$ cat src/rtl/fetch_unit.sv
// ---------------------------------------------------------------------------
// fetch_unit
//   Instruction-fetch stage sitting directly in front of a combinational
//   instruction memory. Holds the PC, presents the word address to the
//   memory, and registers the returned word plus its PC into a single
//   output slot handed to decode over a valid/ready handshake. Branch/jump
//   redirects flush the slot; an all-zero word halts fetch; an
//   out-of-range or misaligned PC puts the unit into a sticky fault that
//   only reset clears.
//
// Ports
//   clk             rising-edge clock
//   rst_n           asynchronous active-low reset
//   imem_addr       word index into instruction memory (pc[ADDR_W+1:2])
//   imem_instr      instruction word returned in the same cycle
//   redirect_valid  branch/jump taken this cycle
//   redirect_pc     byte target of the redirect
//   ready_i         decode accepts the output slot
//   valid_o         output slot holds an instruction
//   instr_o         registered instruction
//   pc_o            byte PC of instr_o
//   halted_o        fetch stopped on an all-zero word
//   fault_o         fetch stopped on a bad PC
//   fetch_cnt_o     number of accepted handshakes (wraps)
// ---------------------------------------------------------------------------
module fetch_unit #(
   parameter int unsigned ADDR_W     = 8,
   parameter int unsigned IMEM_DEPTH = 64,
   parameter logic [31:0] RESET_PC   = 32'h0000_0000
) (
   input  logic              clk,
   input  logic              rst_n,
   output logic [ADDR_W-1:0] imem_addr,
   input  logic [31:0]       imem_instr,
   input  logic              redirect_valid,
   input  logic [31:0]       redirect_pc,
   input  logic              ready_i,
   output logic              valid_o,
   output logic [31:0]       instr_o,
   output logic [31:0]       pc_o,
   output logic              halted_o,
   output logic              fault_o,
   output logic [15:0]       fetch_cnt_o
);

   localparam int unsigned CNT_W  = 16;
   localparam int unsigned WIDX_W = 30;
   localparam logic [31:0] NOP    = 32'h0000_0013;

   typedef enum logic [1:0] {
      S_RUN   = 2'd0,
      S_HALT  = 2'd1,
      S_FAULT = 2'd2
   } state_t;

   state_t            state;
   state_t            state_next;
   logic [31:0]       pc;
   logic [31:0]       pc_next;
   logic              valid_next;
   logic [31:0]       instr_next;
   logic [31:0]       pc_o_next;
   logic [CNT_W-1:0]  cnt_next;

   logic              accept_c;
   logic              load_c;
   logic              in_range_c;
   logic              zero_word_c;
   logic              misaligned_c;

   // Memory address is a plain truncation of the byte PC.
   assign imem_addr = pc[ADDR_W+1:2];

   // Handshake and fetch-qualification terms.
   assign accept_c     = valid_o && ready_i;
   assign load_c       = (state == S_RUN) && (!valid_o || ready_i);
   // Range check uses the full word index, not the truncated address.
   assign in_range_c   = pc[31:2] < WIDX_W'(IMEM_DEPTH);
   assign zero_word_c  = (imem_instr == 32'h0000_0000);
   assign misaligned_c = (redirect_pc[1:0] != 2'b00);

   // State register.
   always_ff @(posedge clk or negedge rst_n) begin
      if (!rst_n) begin
         state <= S_RUN;
      end else begin
         state <= state_next;
      end
   end

   // Next-state and datapath decisions, highest priority first.
   always_comb begin
      state_next = state;
      pc_next    = pc;
      valid_next = valid_o;
      instr_next = instr_o;
      pc_o_next  = pc_o;
      cnt_next   = fetch_cnt_o + CNT_W'(accept_c);

      if (state == S_FAULT) begin
         // Sticky: only the handshake side keeps moving.
         if (accept_c) begin
            valid_next = 1'b0;
         end
      end else if (redirect_valid) begin
         // Flush the slot regardless of acceptance; no fetch this edge.
         valid_next = 1'b0;
         if (misaligned_c) begin
            state_next = S_FAULT;
            pc_next    = {redirect_pc[31:2], 2'b00};
         end else begin
            state_next = S_RUN;
            pc_next    = redirect_pc;
         end
      end else if (load_c) begin
         if (!in_range_c) begin
            state_next = S_FAULT;
            valid_next = 1'b0;
         end else if (zero_word_c) begin
            // PC stays on the zero word so a later redirect restarts cleanly.
            state_next = S_HALT;
            valid_next = 1'b0;
         end else begin
            instr_next = imem_instr;
            pc_o_next  = pc;
            valid_next = 1'b1;
            pc_next    = pc + 32'd4;
         end
      end else if (state == S_HALT) begin
         if (accept_c) begin
            valid_next = 1'b0;
         end
      end
   end

   // Output slot, PC and status flags.
   always_ff @(posedge clk or negedge rst_n) begin
      if (!rst_n) begin
         pc          <= RESET_PC;
         valid_o     <= 1'b0;
         instr_o     <= NOP;
         pc_o        <= 32'h0000_0000;
         halted_o    <= 1'b0;
         fault_o     <= 1'b0;
         fetch_cnt_o <= '0;
      end else begin
         pc          <= pc_next;
         valid_o     <= valid_next;
         instr_o     <= instr_next;
         pc_o        <= pc_o_next;
         halted_o    <= (state_next == S_HALT);
         fault_o     <= (state_next == S_FAULT);
         fetch_cnt_o <= cnt_next;
      end
   end

endmodule
$ cat config.mk
export PLATFORM = ihp-sg13g2
export DESIGN_NAME = fetch_unit
export DESIGN_NICKNAME = d
export VERILOG_FILES = /design/src/rtl/fetch_unit.sv
export SDC_FILE = /design/constraint.sdc
export NUM_CORES = 1
export LEC_CHECK = 0
export ABC_AREA = 1
export BUFFER_PORTS_ARGS = -buffer_cell sg13g2_buf_2
export CORE_MARGIN = 22
export CORE_UTILIZATION = 35
export CTS_BUF_LIST = sg13g2_buf_16
export CTS_CLUSTER_SIZE = 7
export DETAILED_ROUTE_END_ITERATION = 7
export PLACE_DENSITY = 0.56
export SYNTH_ARGS = -nofsm -noshare
export SYNTH_HDL_FRONTEND = slang
export SYNTH_SLANG_ARGS = --single-unit
export TNS_END_PERCENT = 50
$ cat constraint.sdc
create_clock -name clk -period 3.22 [get_ports clk]
set_clock_uncertainty 0.15 [all_clocks]
set_input_delay 0.483 -clock clk [delete_from_list [all_inputs] [get_ports clk]]
set_output_delay 0.483 -clock clk [all_outputs]
set_load 0.1 [all_outputs]
$ cat ihp-sg13g2_excerpts/config.mk
# From ihp-sg13g2/config.mk (excerpt)
# A value set with ?= is a default, which the design's own settings replace.
export DONT_USE_CELLS += \
sg13g2_lgcp_1 \
sg13g2_sighold \
sg13g2_slgcp_1 \
sg13g2_dfrbp_2
export IO_PLACER_V ?= Metal2
export IO_PLACER_H ?= Metal3
export MIN_ROUTING_LAYER    ?= Metal2
export MAX_ROUTING_LAYER    ?= Metal5
$ cat ihp-sg13g2_excerpts/tech.lef
# From ihp-sg13g2/lef/sg13g2_tech.lef (excerpt)
LAYER Metal2
  TYPE ROUTING ;
  DIRECTION VERTICAL ;
  PITCH 0.48 ;
  WIDTH 0.20 ;
END Metal2
LAYER Metal3
  TYPE ROUTING ;
  DIRECTION HORIZONTAL ;
  PITCH 0.42 ;
  WIDTH 0.20 ;
END Metal3
LAYER Metal4
  TYPE ROUTING ;
  DIRECTION VERTICAL ;
  PITCH 0.48 ;
  WIDTH 0.20 ;
END Metal4
LAYER Metal5
  TYPE ROUTING ;
  DIRECTION HORIZONTAL ;
  PITCH 0.42 ;
  WIDTH 0.20 ;
END Metal5
# From ihp-sg13g2/lef/sg13g2_stdcell.lef (excerpt)
SITE CoreSite
  CLASS CORE ;
  SIZE 0.48 BY 3.78 ;
END CoreSite
$ cat ihp-sg13g2_excerpts/setRC.tcl
# From ihp-sg13g2/setRC.tcl (excerpt)
# kohm/um and pF/um, for estimates until the routed wires are extracted.
set_layer_rc -layer Metal2 -resistance 2.53519E-03 -capacitance 1.69121E-04
set_layer_rc -layer Metal3 -resistance 1.54329E-03 -capacitance 1.82832E-04
set_layer_rc -layer Metal4 -resistance 6.31424E-04 -capacitance 1.66454E-04
set_layer_rc -layer Metal5 -resistance 6.84051E-04 -capacitance 8.57431E-05
set_wire_rc -signal -resistance 2.07259E-03 -capacitance 1.73072E-04
set_wire_rc -clock -resistance 2.48603E-03 -capacitance 1.44812E-04
$ cat ihp-sg13g2_excerpts/cells.lib
/* Parts of the Liberty data used for synthesis and timing (excerpt, values as in the source). It
   holds, for a selection of cell families, the type with the most total area after synthesis of the
   first run. It also covers part of the worst setup path after layout of the first run. Delay
   tables are given for some arcs of that path, cut to the rows and columns near its slews and
   loads. Other cells, attributes and tables are omitted. */
/* ihp-sg13g2/lib/sg13g2_stdcell_typ_1p20V_25C.lib */
library (sg13g2_stdcell_typ_1p20V_25C) {
  delay_model : table_lookup;
  capacitive_load_unit (1,pf);
  leakage_power_unit : "1pW";
  time_unit : "1ns";
  voltage_unit : "1V";
  input_threshold_pct_fall : 50;
  input_threshold_pct_rise : 50;
  nom_temperature : 25;
  nom_voltage : 1.2;
  output_threshold_pct_fall : 50;
  output_threshold_pct_rise : 50;
  slew_lower_threshold_pct_fall : 20;
  slew_lower_threshold_pct_rise : 20;
  slew_upper_threshold_pct_fall : 80;
  slew_upper_threshold_pct_rise : 80;
  operating_conditions (sg13g2_stdcell_typ_1p20V_25C) {
    process : 1;
    temperature : 25;
    voltage : 1.2;
  }
  lu_table_template (TIMING_DELAY_7x7ds1) {
    variable_1 : input_net_transition;
    variable_2 : total_output_net_capacitance;
  }
  cell (sg13g2_a21oi_1) {
    area : 9.072;
    cell_leakage_power : 114.477;
    pin (Y) {
      direction : "output";
      function : "!((A1*A2)+B1)";
    }
    pin (A1) {
      direction : "input";
      capacitance : 0.00301392;
      rise_capacitance : 0.00298592;
      fall_capacitance : 0.00304192;
    }
    pin (A2) {
      direction : "input";
      capacitance : 0.00304949;
      rise_capacitance : 0.00309582;
      fall_capacitance : 0.00300316;
    }
    pin (B1) {
      direction : "input";
      capacitance : 0.00287829;
      rise_capacitance : 0.0029488;
      fall_capacitance : 0.00280779;
    }
  }
  cell (sg13g2_dfrbpq_1) {
    area : 48.9888;
    cell_leakage_power : 510.516;
    pin (Q) {
      direction : "output";
      function : "IQ";
      timing () {
        related_pin : "CLK";
        timing_sense : non_unate;
        timing_type : rising_edge;
        cell_rise (TIMING_DELAY_7x7ds1) {
          index_1 ("0.0186, 0.0966");
          index_2 ("0.001, 0.0234");
          values ( \
            "0.156312, 0.221556", \
            "0.193883, 0.259702" \
          );
        }
      }
    }
    pin (CLK) {
      direction : "input";
      capacitance : 0.00276968;
      rise_capacitance : 0.00296935;
      fall_capacitance : 0.00253673;
    }
    pin (D) {
      direction : "input";
      capacitance : 0.00141962;
      rise_capacitance : 0.00140953;
      fall_capacitance : 0.00142972;
    }
    pin (RESET_B) {
      direction : "input";
      capacitance : 0.00508666;
      rise_capacitance : 0.00509659;
      fall_capacitance : 0.00507838;
    }
    ff (IQ,IQN) {
      clear : "RESET_B'";
      clocked_on : "CLK";
      next_state : "D";
    }
  }
  cell (sg13g2_inv_1) {
    area : 5.4432;
    cell_leakage_power : 63.0032;
    pin (Y) {
      direction : "output";
      function : "!(A)";
    }
    pin (A) {
      direction : "input";
      capacitance : 0.00286745;
      rise_capacitance : 0.0029192;
      fall_capacitance : 0.00281571;
    }
  }
  cell (sg13g2_nand2_2) {
    area : 10.8864;
    pin (Y) {
      direction : "output";
      function : "!(A*B)";
      timing () {
        related_pin : "B";
        timing_sense : negative_unate;
        timing_type : combinational;
        cell_fall (TIMING_DELAY_7x7ds1) {
          index_1 ("0.0186, 0.0966");
          index_2 ("0.001, 0.0468");
          values ( \
            "0.0335398, 0.133185", \
            "0.0573555, 0.170153" \
          );
        }
      }
    }
    pin (A) {
      direction : "input";
      capacitance : 0.00559162;
      rise_capacitance : 0.00568422;
      fall_capacitance : 0.00549903;
    }
    pin (B) {
      direction : "input";
      capacitance : 0.00571313;
      rise_capacitance : 0.00595231;
      fall_capacitance : 0.00547395;
    }
  }
  cell (sg13g2_nand2b_1) {
    area : 9.072;
    pin (Y) {
      direction : "output";
      function : "!(!A_N*B)";
      timing () {
        related_pin : "A_N";
        timing_sense : positive_unate;
        timing_type : combinational;
        cell_rise (TIMING_DELAY_7x7ds1) {
          index_1 ("0.174, 0.3294");
          index_2 ("0.001, 0.0234");
          values ( \
            "0.106475, 0.173123", \
            "0.136113, 0.205001" \
          );
        }
      }
      timing () {
        related_pin : "B";
        timing_sense : negative_unate;
        timing_type : combinational;
        cell_rise (TIMING_DELAY_7x7ds1) {
          index_1 ("0.0186, 0.0966, 0.174");
          index_2 ("0.001, 0.0234");
          values ( \
            "0.0261567, 0.0904872", \
            "0.0523392, 0.133828", \
            "0.0661732, 0.168479" \
          );
        }
      }
    }
    pin (A_N) {
      direction : "input";
      capacitance : 0.00224218;
      rise_capacitance : 0.0022721;
      fall_capacitance : 0.00221226;
    }
    pin (B) {
      direction : "input";
      capacitance : 0.00302537;
      rise_capacitance : 0.00314371;
      fall_capacitance : 0.00290704;
    }
  }
  cell (sg13g2_nand3_1) {
    area : 9.072;
    pin (Y) {
      direction : "output";
      function : "!(A*B*C)";
      timing () {
        related_pin : "A";
        timing_sense : negative_unate;
        timing_type : combinational;
        cell_fall (TIMING_DELAY_7x7ds1) {
          index_1 ("0.0186, 0.0966, 0.174");
          index_2 ("0.001, 0.0234");
          values ( \
            "0.0439296, 0.180243", \
            "0.0694206, 0.217081", \
            "0.0856332, 0.252329" \
          );
        }
      }
    }
    pin (A) {
      direction : "input";
      capacitance : 0.00287977;
      rise_capacitance : 0.00291574;
      fall_capacitance : 0.0028438;
    }
    pin (B) {
      direction : "input";
      capacitance : 0.00300949;
      rise_capacitance : 0.00311491;
      fall_capacitance : 0.00290407;
    }
    pin (C) {
      direction : "input";
      capacitance : 0.00297917;
      rise_capacitance : 0.00310025;
      fall_capacitance : 0.00285809;
    }
  }
  cell (sg13g2_nor2b_1) {
    area : 9.072;
    cell_leakage_power : 130.258;
    pin (Y) {
      direction : "output";
      function : "!(A+!B_N)";
    }
    pin (A) {
      direction : "input";
      capacitance : 0.00292348;
      rise_capacitance : 0.00299738;
      fall_capacitance : 0.00284958;
    }
    pin (B_N) {
      direction : "input";
      capacitance : 0.00226593;
      rise_capacitance : 0.00229613;
      fall_capacitance : 0.00223574;
    }
  }
  cell (sg13g2_nor3_2) {
    area : 16.3296;
    pin (Y) {
      direction : "output";
      function : "!(A+B+C)";
      timing () {
        related_pin : "C";
        timing_sense : negative_unate;
        timing_type : combinational;
        cell_rise (TIMING_DELAY_7x7ds1) {
          index_1 ("0.0186, 0.0966, 0.174, 0.3294");
          index_2 ("0.001, 0.0468, 0.078");
          values ( \
            "0.0462979, 0.253526, 0.390759", \
            "0.0695274, 0.282839, 0.420789", \
            "0.0837911, 0.313448, 0.451341", \
            "0.103388, 0.372808, 0.514885" \
          );
        }
      }
    }
    pin (A) {
      direction : "input";
      capacitance : 0.00575969;
      rise_capacitance : 0.00569391;
      fall_capacitance : 0.00582547;
    }
    pin (B) {
      direction : "input";
      capacitance : 0.0057518;
      rise_capacitance : 0.00575015;
      fall_capacitance : 0.00575344;
    }
    pin (C) {
      direction : "input";
      capacitance : 0.00557185;
      rise_capacitance : 0.00574315;
      fall_capacitance : 0.00540054;
    }
  }
  cell (sg13g2_o21ai_1) {
    area : 9.072;
    cell_leakage_power : 126.64;
    pin (Y) {
      direction : "output";
      function : "!((A1+A2)*B1)";
    }
    pin (A1) {
      direction : "input";
      capacitance : 0.00337155;
      rise_capacitance : 0.00346418;
      fall_capacitance : 0.00327892;
    }
    pin (A2) {
      direction : "input";
      capacitance : 0.0033406;
      rise_capacitance : 0.00352754;
      fall_capacitance : 0.00315366;
    }
    pin (B1) {
      direction : "input";
      capacitance : 0.00320963;
      rise_capacitance : 0.00329962;
      fall_capacitance : 0.00311964;
    }
  }
}
### Cells and area after synthesis of the first run, for the excerpt's cell types

Instances and area
* dfrbpq_1: count 113, area 5535.7 µm²
* a21oi_1: count 57, area 517.1 µm²
* nor2b_1: count 35, area 317.5 µm²
* o21ai_1: count 32, area 290.3 µm²
* inv_1: count 48, area 261.3 µm²
* nor3_2: count 6, area 98.0 µm²
* nand2b_1: count 10, area 90.7 µm²
* nand3_1: count 9, area 81.6 µm²
* nand2_2: count 2, area 21.8 µm²
* types not in the excerpt (17): count 182, area 1819.7 µm²
* all cells: count 494, area 9033.7 µm²

### Worst setup path after layout of the first run, arc by arc

With extracted wires. A load is pins plus wire; the timer also models wire resistance, so a delay can differ from the table's value at that load.

* path type: register to register
* launch clock arrival: 0.2787 ns

Arc by arc
* dfrbpq_1: pins CLK -> Q, edges rise -> rise, input wire delay 0.0000 ns, input slew 0.0192 ns, load 0.0193 pF, arc delay 0.2098 ns, output arrival 0.4885 ns
* nand2_2: pins B -> Y, edges rise -> fall, input wire delay 0.0001 ns, input slew 0.0857 ns, load 0.0150 pF, arc delay 0.0879 ns, output arrival 0.5765 ns
* nor3_2: pins C -> Y, edges fall -> rise, input wire delay 0.0002 ns, input slew 0.0652 ns, load 0.0210 pF, arc delay 0.1522 ns, output arrival 0.7288 ns
* nand4_1: pins A -> Y, edges rise -> fall, input wire delay 0.0003 ns, input slew 0.1642 ns, load 0.0078 pF, arc delay 0.1600 ns, output arrival 0.8892 ns
* nor3_2: pins C -> Y, edges fall -> rise, input wire delay 0.0001 ns, input slew 0.1357 ns, load 0.0043 pF, arc delay 0.0928 ns, output arrival 0.9821 ns
* nand4_1: pins A -> Y, edges rise -> fall, input wire delay 0.0000 ns, input slew 0.0810 ns, load 0.0071 pF, arc delay 0.1286 ns, output arrival 1.1108 ns
* nor3_2: pins C -> Y, edges fall -> rise, input wire delay 0.0000 ns, input slew 0.1174 ns, load 0.0084 pF, arc delay 0.1083 ns, output arrival 1.2192 ns
* nand4_1: pins A -> Y, edges rise -> fall, input wire delay 0.0001 ns, input slew 0.0996 ns, load 0.0204 pF, arc delay 0.2455 ns, output arrival 1.4647 ns
* nor3_2: pins C -> Y, edges fall -> rise, input wire delay 0.0003 ns, input slew 0.2519 ns, load 0.0172 pF, arc delay 0.1819 ns, output arrival 1.6469 ns
* nand3_1: pins A -> Y, edges rise -> fall, input wire delay 0.0001 ns, input slew 0.1656 ns, load 0.0207 pF, arc delay 0.2286 ns, output arrival 1.8756 ns
* nor3_2: pins C -> Y, edges fall -> rise, input wire delay 0.0001 ns, input slew 0.2071 ns, load 0.0180 pF, arc delay 0.1761 ns, output arrival 2.0518 ns
* nand3_1: pins A -> Y, edges rise -> fall, input wire delay 0.0002 ns, input slew 0.1637 ns, load 0.0230 pF, arc delay 0.2443 ns, output arrival 2.2963 ns
* nor3_2: pins C -> Y, edges fall -> rise, input wire delay 0.0002 ns, input slew 0.2196 ns, load 0.0200 pF, arc delay 0.1896 ns, output arrival 2.4861 ns
* nand2b_1: pins A_N -> Y, edges rise -> rise, input wire delay 0.0002 ns, input slew 0.1773 ns, load 0.0034 pF, arc delay 0.1144 ns, output arrival 2.6007 ns
* nand3_1: pins A -> Y, edges rise -> fall, input wire delay 0.0000 ns, input slew 0.0405 ns, load 0.0044 pF, arc delay 0.0725 ns, output arrival 2.6731 ns
* nand2b_1: pins B -> Y, edges fall -> rise, input wire delay 0.0000 ns, input slew 0.0744 ns, load 0.0042 pF, arc delay 0.0558 ns, output arrival 2.7290 ns
* nand2_1: pins A -> Y, edges rise -> fall, input wire delay 0.0000 ns, input slew 0.0417 ns, load 0.0027 pF, arc delay 0.0443 ns, output arrival 2.7733 ns

* arrival: 2.7733 ns
* required time: 3.2317 ns
* slack: 0.4584 ns

==> results of run 1 <==
==> cell type report <==
| type | count | area (um2) |
|---|---|---|
| Clock buffer | 49 | 2220 |
| Clock inverter | 15 | 81.6 |
| Fill cell | 1420 | 12600 |
| Inverter | 52 | 290 |
| Multi-Input combinational cell | 296 | 2920 |
| Sequential cell | 113 | 5540 |
| Tie cell | 2 | 14.5 |
| Timing Repair Buffer | 204 | 1770 |
==> sequential cells by signal (all words and copies together), names as in the netlist <==
signal / flops
fault_o: 1
state: 2
pc_o: 30
valid_o: 1
instr_o: 32
fetch_cnt_o: 16
pc: 30
halted_o: 1
==> worst reg2reg max path, stage by stage, from the launching register on <==
cell and delay [ns]:
dfrbpq_1 0.21, nand2_2 0.09, nor3_2 0.15, nand4_1 0.16
nor3_2 0.09, nand4_1 0.13, nor3_2 0.11, nand4_1 0.25
nor3_2 0.18, nand3_1 0.23, nor3_2 0.18, nand3_1 0.24
nor3_2 0.19, nand2b_1 0.11, nand3_1 0.07, nand2b_1 0.06
nand2_1 0.04
==> metal layers <==
| layer | GRT usage, % | wire [um] |
|---|---|---|
| Metal4 | 0 | 190 |
| Metal2 | 15.5 | 10600 |
| Metal3 | 11.3 | 9800 |
| Metal5 | 0 | 0 |
==> where the power goes <==
group	total (mW)	switching (mW)	internal [mW]
registers	2.02	0.0333	1.98
logic	0.265	0.186	0.0786
clock network	2.91	0.693	2.21
total	5.19	0.913	4.27
==> cells in the final DEF, fill, tap and decap left out, drive strengths merged <==
master,count
a21o,10
a21oi,57
a221oi,2
a22oi,5
and2,2
buf,253
dfrbpq,113
inv,67
mux2,13
nand2,34
nand2b,10
nand3,9
nand4,12
nor2,39
nor2b,35
nor3,9
nor4,7
o21ai,32
tielo,2
xnor2,13
xor2,7
==> path summary, 6_finish.rpt <==
check | to
setup / recovery | pc[30]
hold / removal | pc_o[26]
setup reg to reg | pc[30]
hold reg to reg | pc_o[26]
max in group asynchronous | instr_o[8]
min in group asynchronous | pc[21]
==> logic make-up after synthesis <==
kind of cell / count (synthesis)
mux: 13
xor+xnor: 20
buf+inv: 84
compound gates: 106
other cells: 1
flops: 113
simple gates: 157
==> metrics by stage <==
stage                     cells  area (um2)
after floorplan             495        9040
after global placement      667       10500
after detailed placement    667       10500
after CTS                   731       12800
after global routing        731       12800
final                       731       12800
==> results.cfg, run 1 <==
[status]
violations = max-fanout violations
status = complete, but fails checks

[timing]
tightest_slew_ns = 0.339
period_minus_slack_ns = 2.76
hold_viol = 0
tns_ns = 0
rsz0062_at_grt = false
max_clock_freq_mhz = 362
finalSetupViolCount = 0
relSlewSlack_pct = 86.5
hold_ws_ns = 0.119
maxSlewViolCount = 0
min_period_over_period_pct = 85.8
drv_fanout = 1
layout_setup_ws_ns = 0.458

[clock_tree]
htreeDepth = 5
clockBufferDepth = 3
clock_sinks = 113
clk_pin_slew_worst_paths_ns = 0.02
numCtsBuffers = 49
clock_latency_ns = 0.28
cts_hold_buf = 0
cts_root_buffer = buf_16
cts_tree = done
cts_resized = 0
cts_setup_buffers = 0

[setup_path]
crit_slowest_cell = nand4_1
crit_top_cell = nor3_2
path_buf_inv = 0
crit_path_max_incr_delay_ns = 0.25
path_depth = 16
crit_start = pc[2]
cp_top_family = simple AND/OR/NAND/NOR gates
path_cells = nand2_2 -> nor3_2 -> nand4_1 -> nor3_2 -> nand4_1 -> nor3_2 -> nand4_1 -> nor3_2 -> nand3_1 -> nor3_2 -> nand3_1 -> nor3_2 -> nand2b_1 -> nand3_1 -> nand2b_1 -> nand2_1
r2r_start = pc[2]
r2r_cells = 16
cp.arrival_ns = 2.77
path_class = flop to flop
worstPathMaxFanout = 5
worstPathRequired_ns = 3.23
start_kind = flop
cp-end-kind = flop
rrSetupSlack_ns = 0.46

[yosys]
seq_area_frac_synth_pct = 61.3
post-synth-top-area-fraction_pct = 61.3
yosys.area_share.simple_pct = 15.2
synthMuxAreaShare_pct = 2.61
syn_area_per_cell_um2 = 18.3
synth_comb_area_leader = simple AND/OR/NAND/NOR gates
netlist_area_um2 = 9030
synth_cell_types = 26
synth_common_cells = dfrbpq_1, a21oi_1, inv_1, nor2_1, nor2b_1
synth_ff_type = dfrbpq_1
synth_compound_area_share_pct = 11.3
ys_warn_count = 1
synth_area_leader_cell = dfrbpq_1
syn_inst = 494
synth.most_common_cell = dfrbpq_1
netlist_top_cells_area = dfrbpq_1, a21oi_1, nor2b_1
synth_xor_area_share_pct = 3.21
ys_ff_latch = 113

[power_and_ir_drop]
power_mw = 5.19
irDropWorstVdd_v = 0.00735
p_per_area_nw_per_um2 = 404
p_leak_nw = 898

[global_routing]
grtUsageTotal_pct = 6.59
grt_overflow = 0
grt_pass1_vias = 4370
antenna_found_initial = 0
grt_max_degree = 17
grt_pass1_wl_um = 30900

[cells_and_area]
fin_nets = 786
syn_to_final_growth_pct = 42.0
diodes = 0
fin_util_pct = 50.4
drive_gt1_share_pct = 29.8

[detailed_routing]
drt_iter0_drc = 106
drc = 0
wl_um = 20600
post_drt_wl_per_cell_um = 28.1
vias = 4030
avgViaCountPerCell = 5.51
ant_nets = 0
drt_first_pass_iters = 4

[place]
dp_hpwl_um = 16200
io_buffers = 156
dp_slack_ns = 0.494
place_congestion = 0.621

[floorplan]
core_area_um2 = 25500
nWellTaps = 0
row_count = 42
die_y_um = 205
initial_core_util_pct = 35.5
ioPinCount = 159
dieArea_um2 = 41900
die_w_um = 205

[run]
maxCapViolCount = 0

[worst_hold_path]
min_from = pc_o[26]
min_path_cells = 1
hp-class = flop to flop
No activity file was read; power rests on OpenSTA's default activity.
==> run 2, diff against run 1 <==
--- a/config.mk
+++ b/config.mk
@@ -6,13 +6,13 @@
 export NUM_CORES = 1
 export LEC_CHECK = 0
 export ABC_AREA = 1
-export BUFFER_PORTS_ARGS = -buffer_cell sg13g2_buf_2
 export CORE_MARGIN = 22
 export CORE_UTILIZATION = 35
 export CTS_BUF_LIST = sg13g2_buf_16
 export CTS_CLUSTER_SIZE = 7
 export DETAILED_ROUTE_END_ITERATION = 7
-export PLACE_DENSITY = 0.56
+export DONT_BUFFER_PORTS = 1
+export PLACE_DENSITY = 0.49
 export SYNTH_ARGS = -nofsm -noshare
 export SYNTH_HDL_FRONTEND = slang
 export SYNTH_SLANG_ARGS = --single-unit
==> results.cfg, run 2 (synthesis results as in run 1) <==
[status]
status = complete, but fails checks
violations = max-fanout violations

[cells_and_area]
largest_reg_flops = 32
num-fill-cells = 1443
reg_top3 = instr_o (32), pc (30), pc_o (30)
drive_gt1_share_pct = 11.2
mostFrequentLayoutCell = dfrbpq_1
fin_nets = 620
diodes = 0
largest_register = instr_o
multi_input_area_um2 = 2920
syn_to_final_growth_pct = 25.6
final_cell_mix = dfrbpq_1, inv_1, a21oi_1, buf_16, nor2_1
seqCellArea_um2 = 5540

[timing]
tightest_slew_ns = 0.512
period_minus_slack_ns = 2.73
rsz0062_at_grt = false
drv_fanout = 1
relSlewSlack_pct = 79.6
finalSetupViolCount = 0
max_clock_freq_mhz = 367
min_period_over_period_pct = 84.7
hold_ws_ns = 0.127
tns_ns = 0
maxSlewViolCount = 0
hold_viol = 0

[place]
place_congestion = 0.623
dp_hpwl_um = 14300
io_buffers = 0

[detailed_routing]
avgViaCountPerCell = 6.24
wl_metal2_um = 9610
ant_nets = 0
vias = 3524
drt_first_pass_iters = 4
post_drt_wl_per_cell_um = 34.0
drt_iter0_drc = 155
wl_metal3_um = 9370
wl_um = 19200
dr_wl_metal4_um = 224
drc = 0

[power_and_ir_drop]
power_mw = 5.14
p_leak_nw = 980
p_per_area_nw_per_um2 = 453
irDropWorstVdd_v = 0.0108

[setup_path]
worstPathMaxFanout = 5
path_class = flop to flop
worstPathRequired_ns = 3.23
start_kind = flop
cp.arrival_ns = 2.73
cp-end-kind = flop

[clock_tree]
cts_tree = done
cts_setup_buffers = 0
clock_sinks = 113
htreeDepth = 5
clockBufferDepth = 3
cts_root_buffer = buf_16
cts_resized = 0
clock_latency_ns = 0.29
clk_pin_slew_worst_paths_ns = 0.02
cts_hold_buf = 0
numCtsBuffers = 49

[global_routing]
grt_overflow = 0
antenna_found_initial = 0
grt_max_degree = 114
grt_pass1_vias = 3779
grtUsageTotal_pct = 6.22
grt_pass1_wl_um = 28700

[floorplan]
dieArea_um2 = 41900
initial_core_util_pct = 35.5
ioPinCount = 159
die_y_um = 205
nWellTaps = 0
core_area_um2 = 25500
row_count = 42
die_w_um = 205

[run]
maxCapViolCount = 0

[worst_hold_path]
hp-class = primary input to flop
run 2: changes by cell type in the layout (fill, tap and decap cells not counted):
cell / delta
buf_2: -155
buf_1: -11
run 2: layout make-up:
| cell class | count | area share [%] |
|---|---|---|
| flip-flops and latches | 113 | 48.8 |
| multi-input cells | 296 | 25.7 |
| clock buffers | 49 | 19.6 |
| inverters | 52 | 2.56 |
| repair buffers | 38 | 2.46 |
| clock inverters | 15 | 0.720 |
| tie cells | 2 | 0.128 |
run 2: per-stage QoR:
step           setup slack, ns  util, %  cell area [um2]  std cells
2_1_floorplan            0.788        -             9040        495
3_3_place_gp             0.580     35.5             9040        501
3_5_place_dp             0.481     35.5             9040        501
4_1_cts                  0.460     44.6            11300        565
5_1_grt                  0.190     44.6            11300        565
6_report                 0.492     44.6            11300        565
run 2: metal layers:
metal / GRT usage, % / share of wire [%]
Metal2: 14.6 / 50
Metal3: 10.7 / 49
Metal4: 0 / 1.2
Metal5: 0 / 0.031
run 2: report_power, final:
group | total, mW | switching (mW) | internal, mW
clock network | 2.92 | 0.703 | 2.21
registers | 2.01 | 0.0272 | 1.98
logic | 0.209 | 0.159 | 0.0497
total | 5.14 | 0.890 | 4.25
run 2: path summary, 6_finish.rpt:
check	start	end	slack, ns	depth (start not counted)
setup / recovery	pc[2]	pc[30]	0.49	16
hold / removal	imem_instr[4]	instr_o[4]	0.13	1
setup reg to reg	pc[2]	pc[30]	0.49	16
hold reg to reg	instr_o[4]	instr_o[4]	0.15	2
max in group asynchronous	rst_n	instr_o[18]	2.69	0
min in group asynchronous	rst_n	pc_o[24]	0.17	0
run 2: critical path, cell delays in order (launching register included):
cell and delay (ns):
dfrbpq_1 0.18, nand2_2 0.08, nor3_2 0.14, nand4_1 0.18
nor3_2 0.10, nand4_1 0.13, nor3_2 0.10, nand4_1 0.26
nor3_2 0.18, nand3_1 0.23, nor3_2 0.17, nand3_1 0.25
nor3_2 0.19, nand2b_1 0.12, nand3_1 0.07, nand2b_1 0.05
nand2_1 0.04
==> run 3, diff against run 2 <==
--- a/config.mk
+++ b/config.mk
@@ -12,7 +12,7 @@
 export CTS_CLUSTER_SIZE = 7
 export DETAILED_ROUTE_END_ITERATION = 7
 export DONT_BUFFER_PORTS = 1
-export PLACE_DENSITY = 0.49
+export PLACE_DENSITY = 0.51
 export SYNTH_ARGS = -nofsm -noshare
 export SYNTH_HDL_FRONTEND = slang
 export SYNTH_SLANG_ARGS = --single-unit
==> constraint.sdc (replaced) <==
create_clock -name clk -period 2.3 [get_ports clk]
set_clock_uncertainty 0.15 [all_clocks]
set_input_delay 0.345 -clock clk [delete_from_list [all_inputs] [get_ports clk]]
set_output_delay 0.345 -clock clk [all_outputs]
set_load 0.1 [all_outputs]
==> results.cfg, run 3 (synthesis results as in run 1) <==
[status]
status = complete, but fails checks
violations = max-fanout violations

[cells_and_area]
final_cell_mix = dfrbpq_1, buf_1, inv_1, a21oi_1, buf_16
diodes = 0
reg_top3 = instr_o (32), pc (30), pc_o (30)
syn_to_final_growth_pct = 32.2
mostFrequentLayoutCell = dfrbpq_1
drive_gt1_share_pct = 12.5
largest_reg_flops = 32
largest_register = instr_o
fin_nets = 672
design_area_um2 = 11900

[floorplan]
nWellTaps = 0
dieArea_um2 = 41900
die_w_um = 205
die_y_um = 205
core_area_um2 = 25500
row_count = 42
initial_core_util_pct = 35.5
ioPinCount = 159

[detailed_routing]
wl_metal3_um = 9520
top_layer = Metal5
drc = 0
dr_wl_metal4_um = 178
avgViaCountPerCell = 6.03
post_drt_wl_per_cell_um = 32.9
drt_iter0_drc = 111
vias = 3719
wl_metal2_um = 10600
ant_nets = 0
wl_um = 20300
drt_first_pass_iters = 4

[power_and_ir_drop]
power_mw = 7.22
irDropWorstVdd_v = 0.00861
p_per_area_nw_per_um2 = 604
p_leak_nw = 946

[global_routing]
antenna_found_initial = 0
grtUsageTotal_pct = 6.41
grt_pass1_wl_um = 29400
grt_max_degree = 114
grt_overflow = 0
grt_pass1_vias = 3872

[timing]
drv_fanout = 1
finalSetupViolCount = 0
relSlewSlack_pct = 79.9
tightest_slew_ns = 0.505
period_minus_slack_ns = 2.23
min_period_over_period_pct = 97.1
maxSlewViolCount = 0
hold_viol = 0
hold_ws_ns = 0.0244
rsz0062_at_grt = true
max_clock_freq_mhz = 448

[worst_hold_path]
hp-class = primary input to async pin

[clock_tree]
htreeDepth = 5
numCtsBuffers = 49
cts_tree = done
clock_latency_ns = 0.29
cts_root_buffer = buf_16
clockBufferDepth = 3
clk_pin_slew_worst_paths_ns = 0.02
clock_sinks = 113

[setup_path]
worstPathRequired_ns = 2.31
r2r_start = pc[2]
cp-end-kind = flop
worstPathMaxFanout = 5
path_class = flop to flop
rrSetupSlack_ns = 0.07
start_kind = flop
r2r_cells = 17
cp.arrival_ns = 2.25
r2r_end = pc[30]

[place]
dp_hpwl_um = 14900
dpl-instance-area_um2 = 9260
io_buffers = 0
place_congestion = 0.591

[run]
maxCapViolCount = 0
-- run 3: power breakdown --
part,switching (mW),internal (mW),total [mW]
sequential,0.0402,2.78,2.82
clock,0.976,3.10,4.07
combinational,0.229,0.0928,0.322
total,1.25,5.97,7.22
-- run 3: through the flow --
stage | TNS (ns) | util [%] | worst slack (ns) | std cells
floorplan | 0 | - | 0.00489 | 495
global placement | 0 | 36.4 | 0.0688 | 526
CTS | 0 | 45.6 | 0.0134 | 593
finish | 0 | 46.9 | 0.0670 | 617
detailed placement | -0.0470 | 36.4 | -0.0401 | 526
global route | -0.759 | 46.9 | -0.180 | 617
-- run 3: worst max path at each step --
stage | from | to | slack, ns | depth (start not counted)
after detailed placement | ready_i | fetch_cnt_o[15] | -0.04 | 16
after global placement | ready_i | fetch_cnt_o[15] | 0.07 | 16
after CTS | pc[2] | pc[29] | 0.01 | 17
final | pc[2] | pc[30] | 0.07 | 17
after floorplan | pc[2] | pc[31] | 0.005 | 18
after global routing | pc[3] | pc[30] | -0.18 | 17
-- run 3: metal layers --
layer,up-vias,track usage [%]
Metal5,-,0
Metal4,2,0
Metal3,48,10.9
Metal2,1717,15.1
Metal1,1952,-
-- run 3: repair_timing --
item | in CTS | in global routing
hold buffers | 3 | 14
setup buffers | 0 | 10
resized for setup | 0 | 11
setup endpoints to repair | 0 | 9
endpoints found under the hold margin | 3 | 14
-- run 3: layout make-up --
type,count,area (um2)
multi-input cells,296,2940
clock inverters,15,81.6
repair buffers,90,847
fillers,1445,13500
inverters,52,298
tie cells,2,14.5
clock buffers,49,2220
flip-flops and latches,113,5550
-- run 3: worst max-delay path, stage by stage, from the launching register on --
cell	delay (ns)
dfrbpq_2	0.18
nand2_2	0.07
nor3_2	0.09
nand4_1	0.15
nor3_2	0.10
nand4_1	0.14
nor3_2	0.11
nand4_1	0.17
nor3_2	0.11
nand3_1	0.13
nor3_2	0.10
nand3_1	0.09
buf_1	0.09
nor3_2	0.15
nand2b_1	0.11
nand3_1	0.07
nand2b_1	0.06
nand2_1	0.04
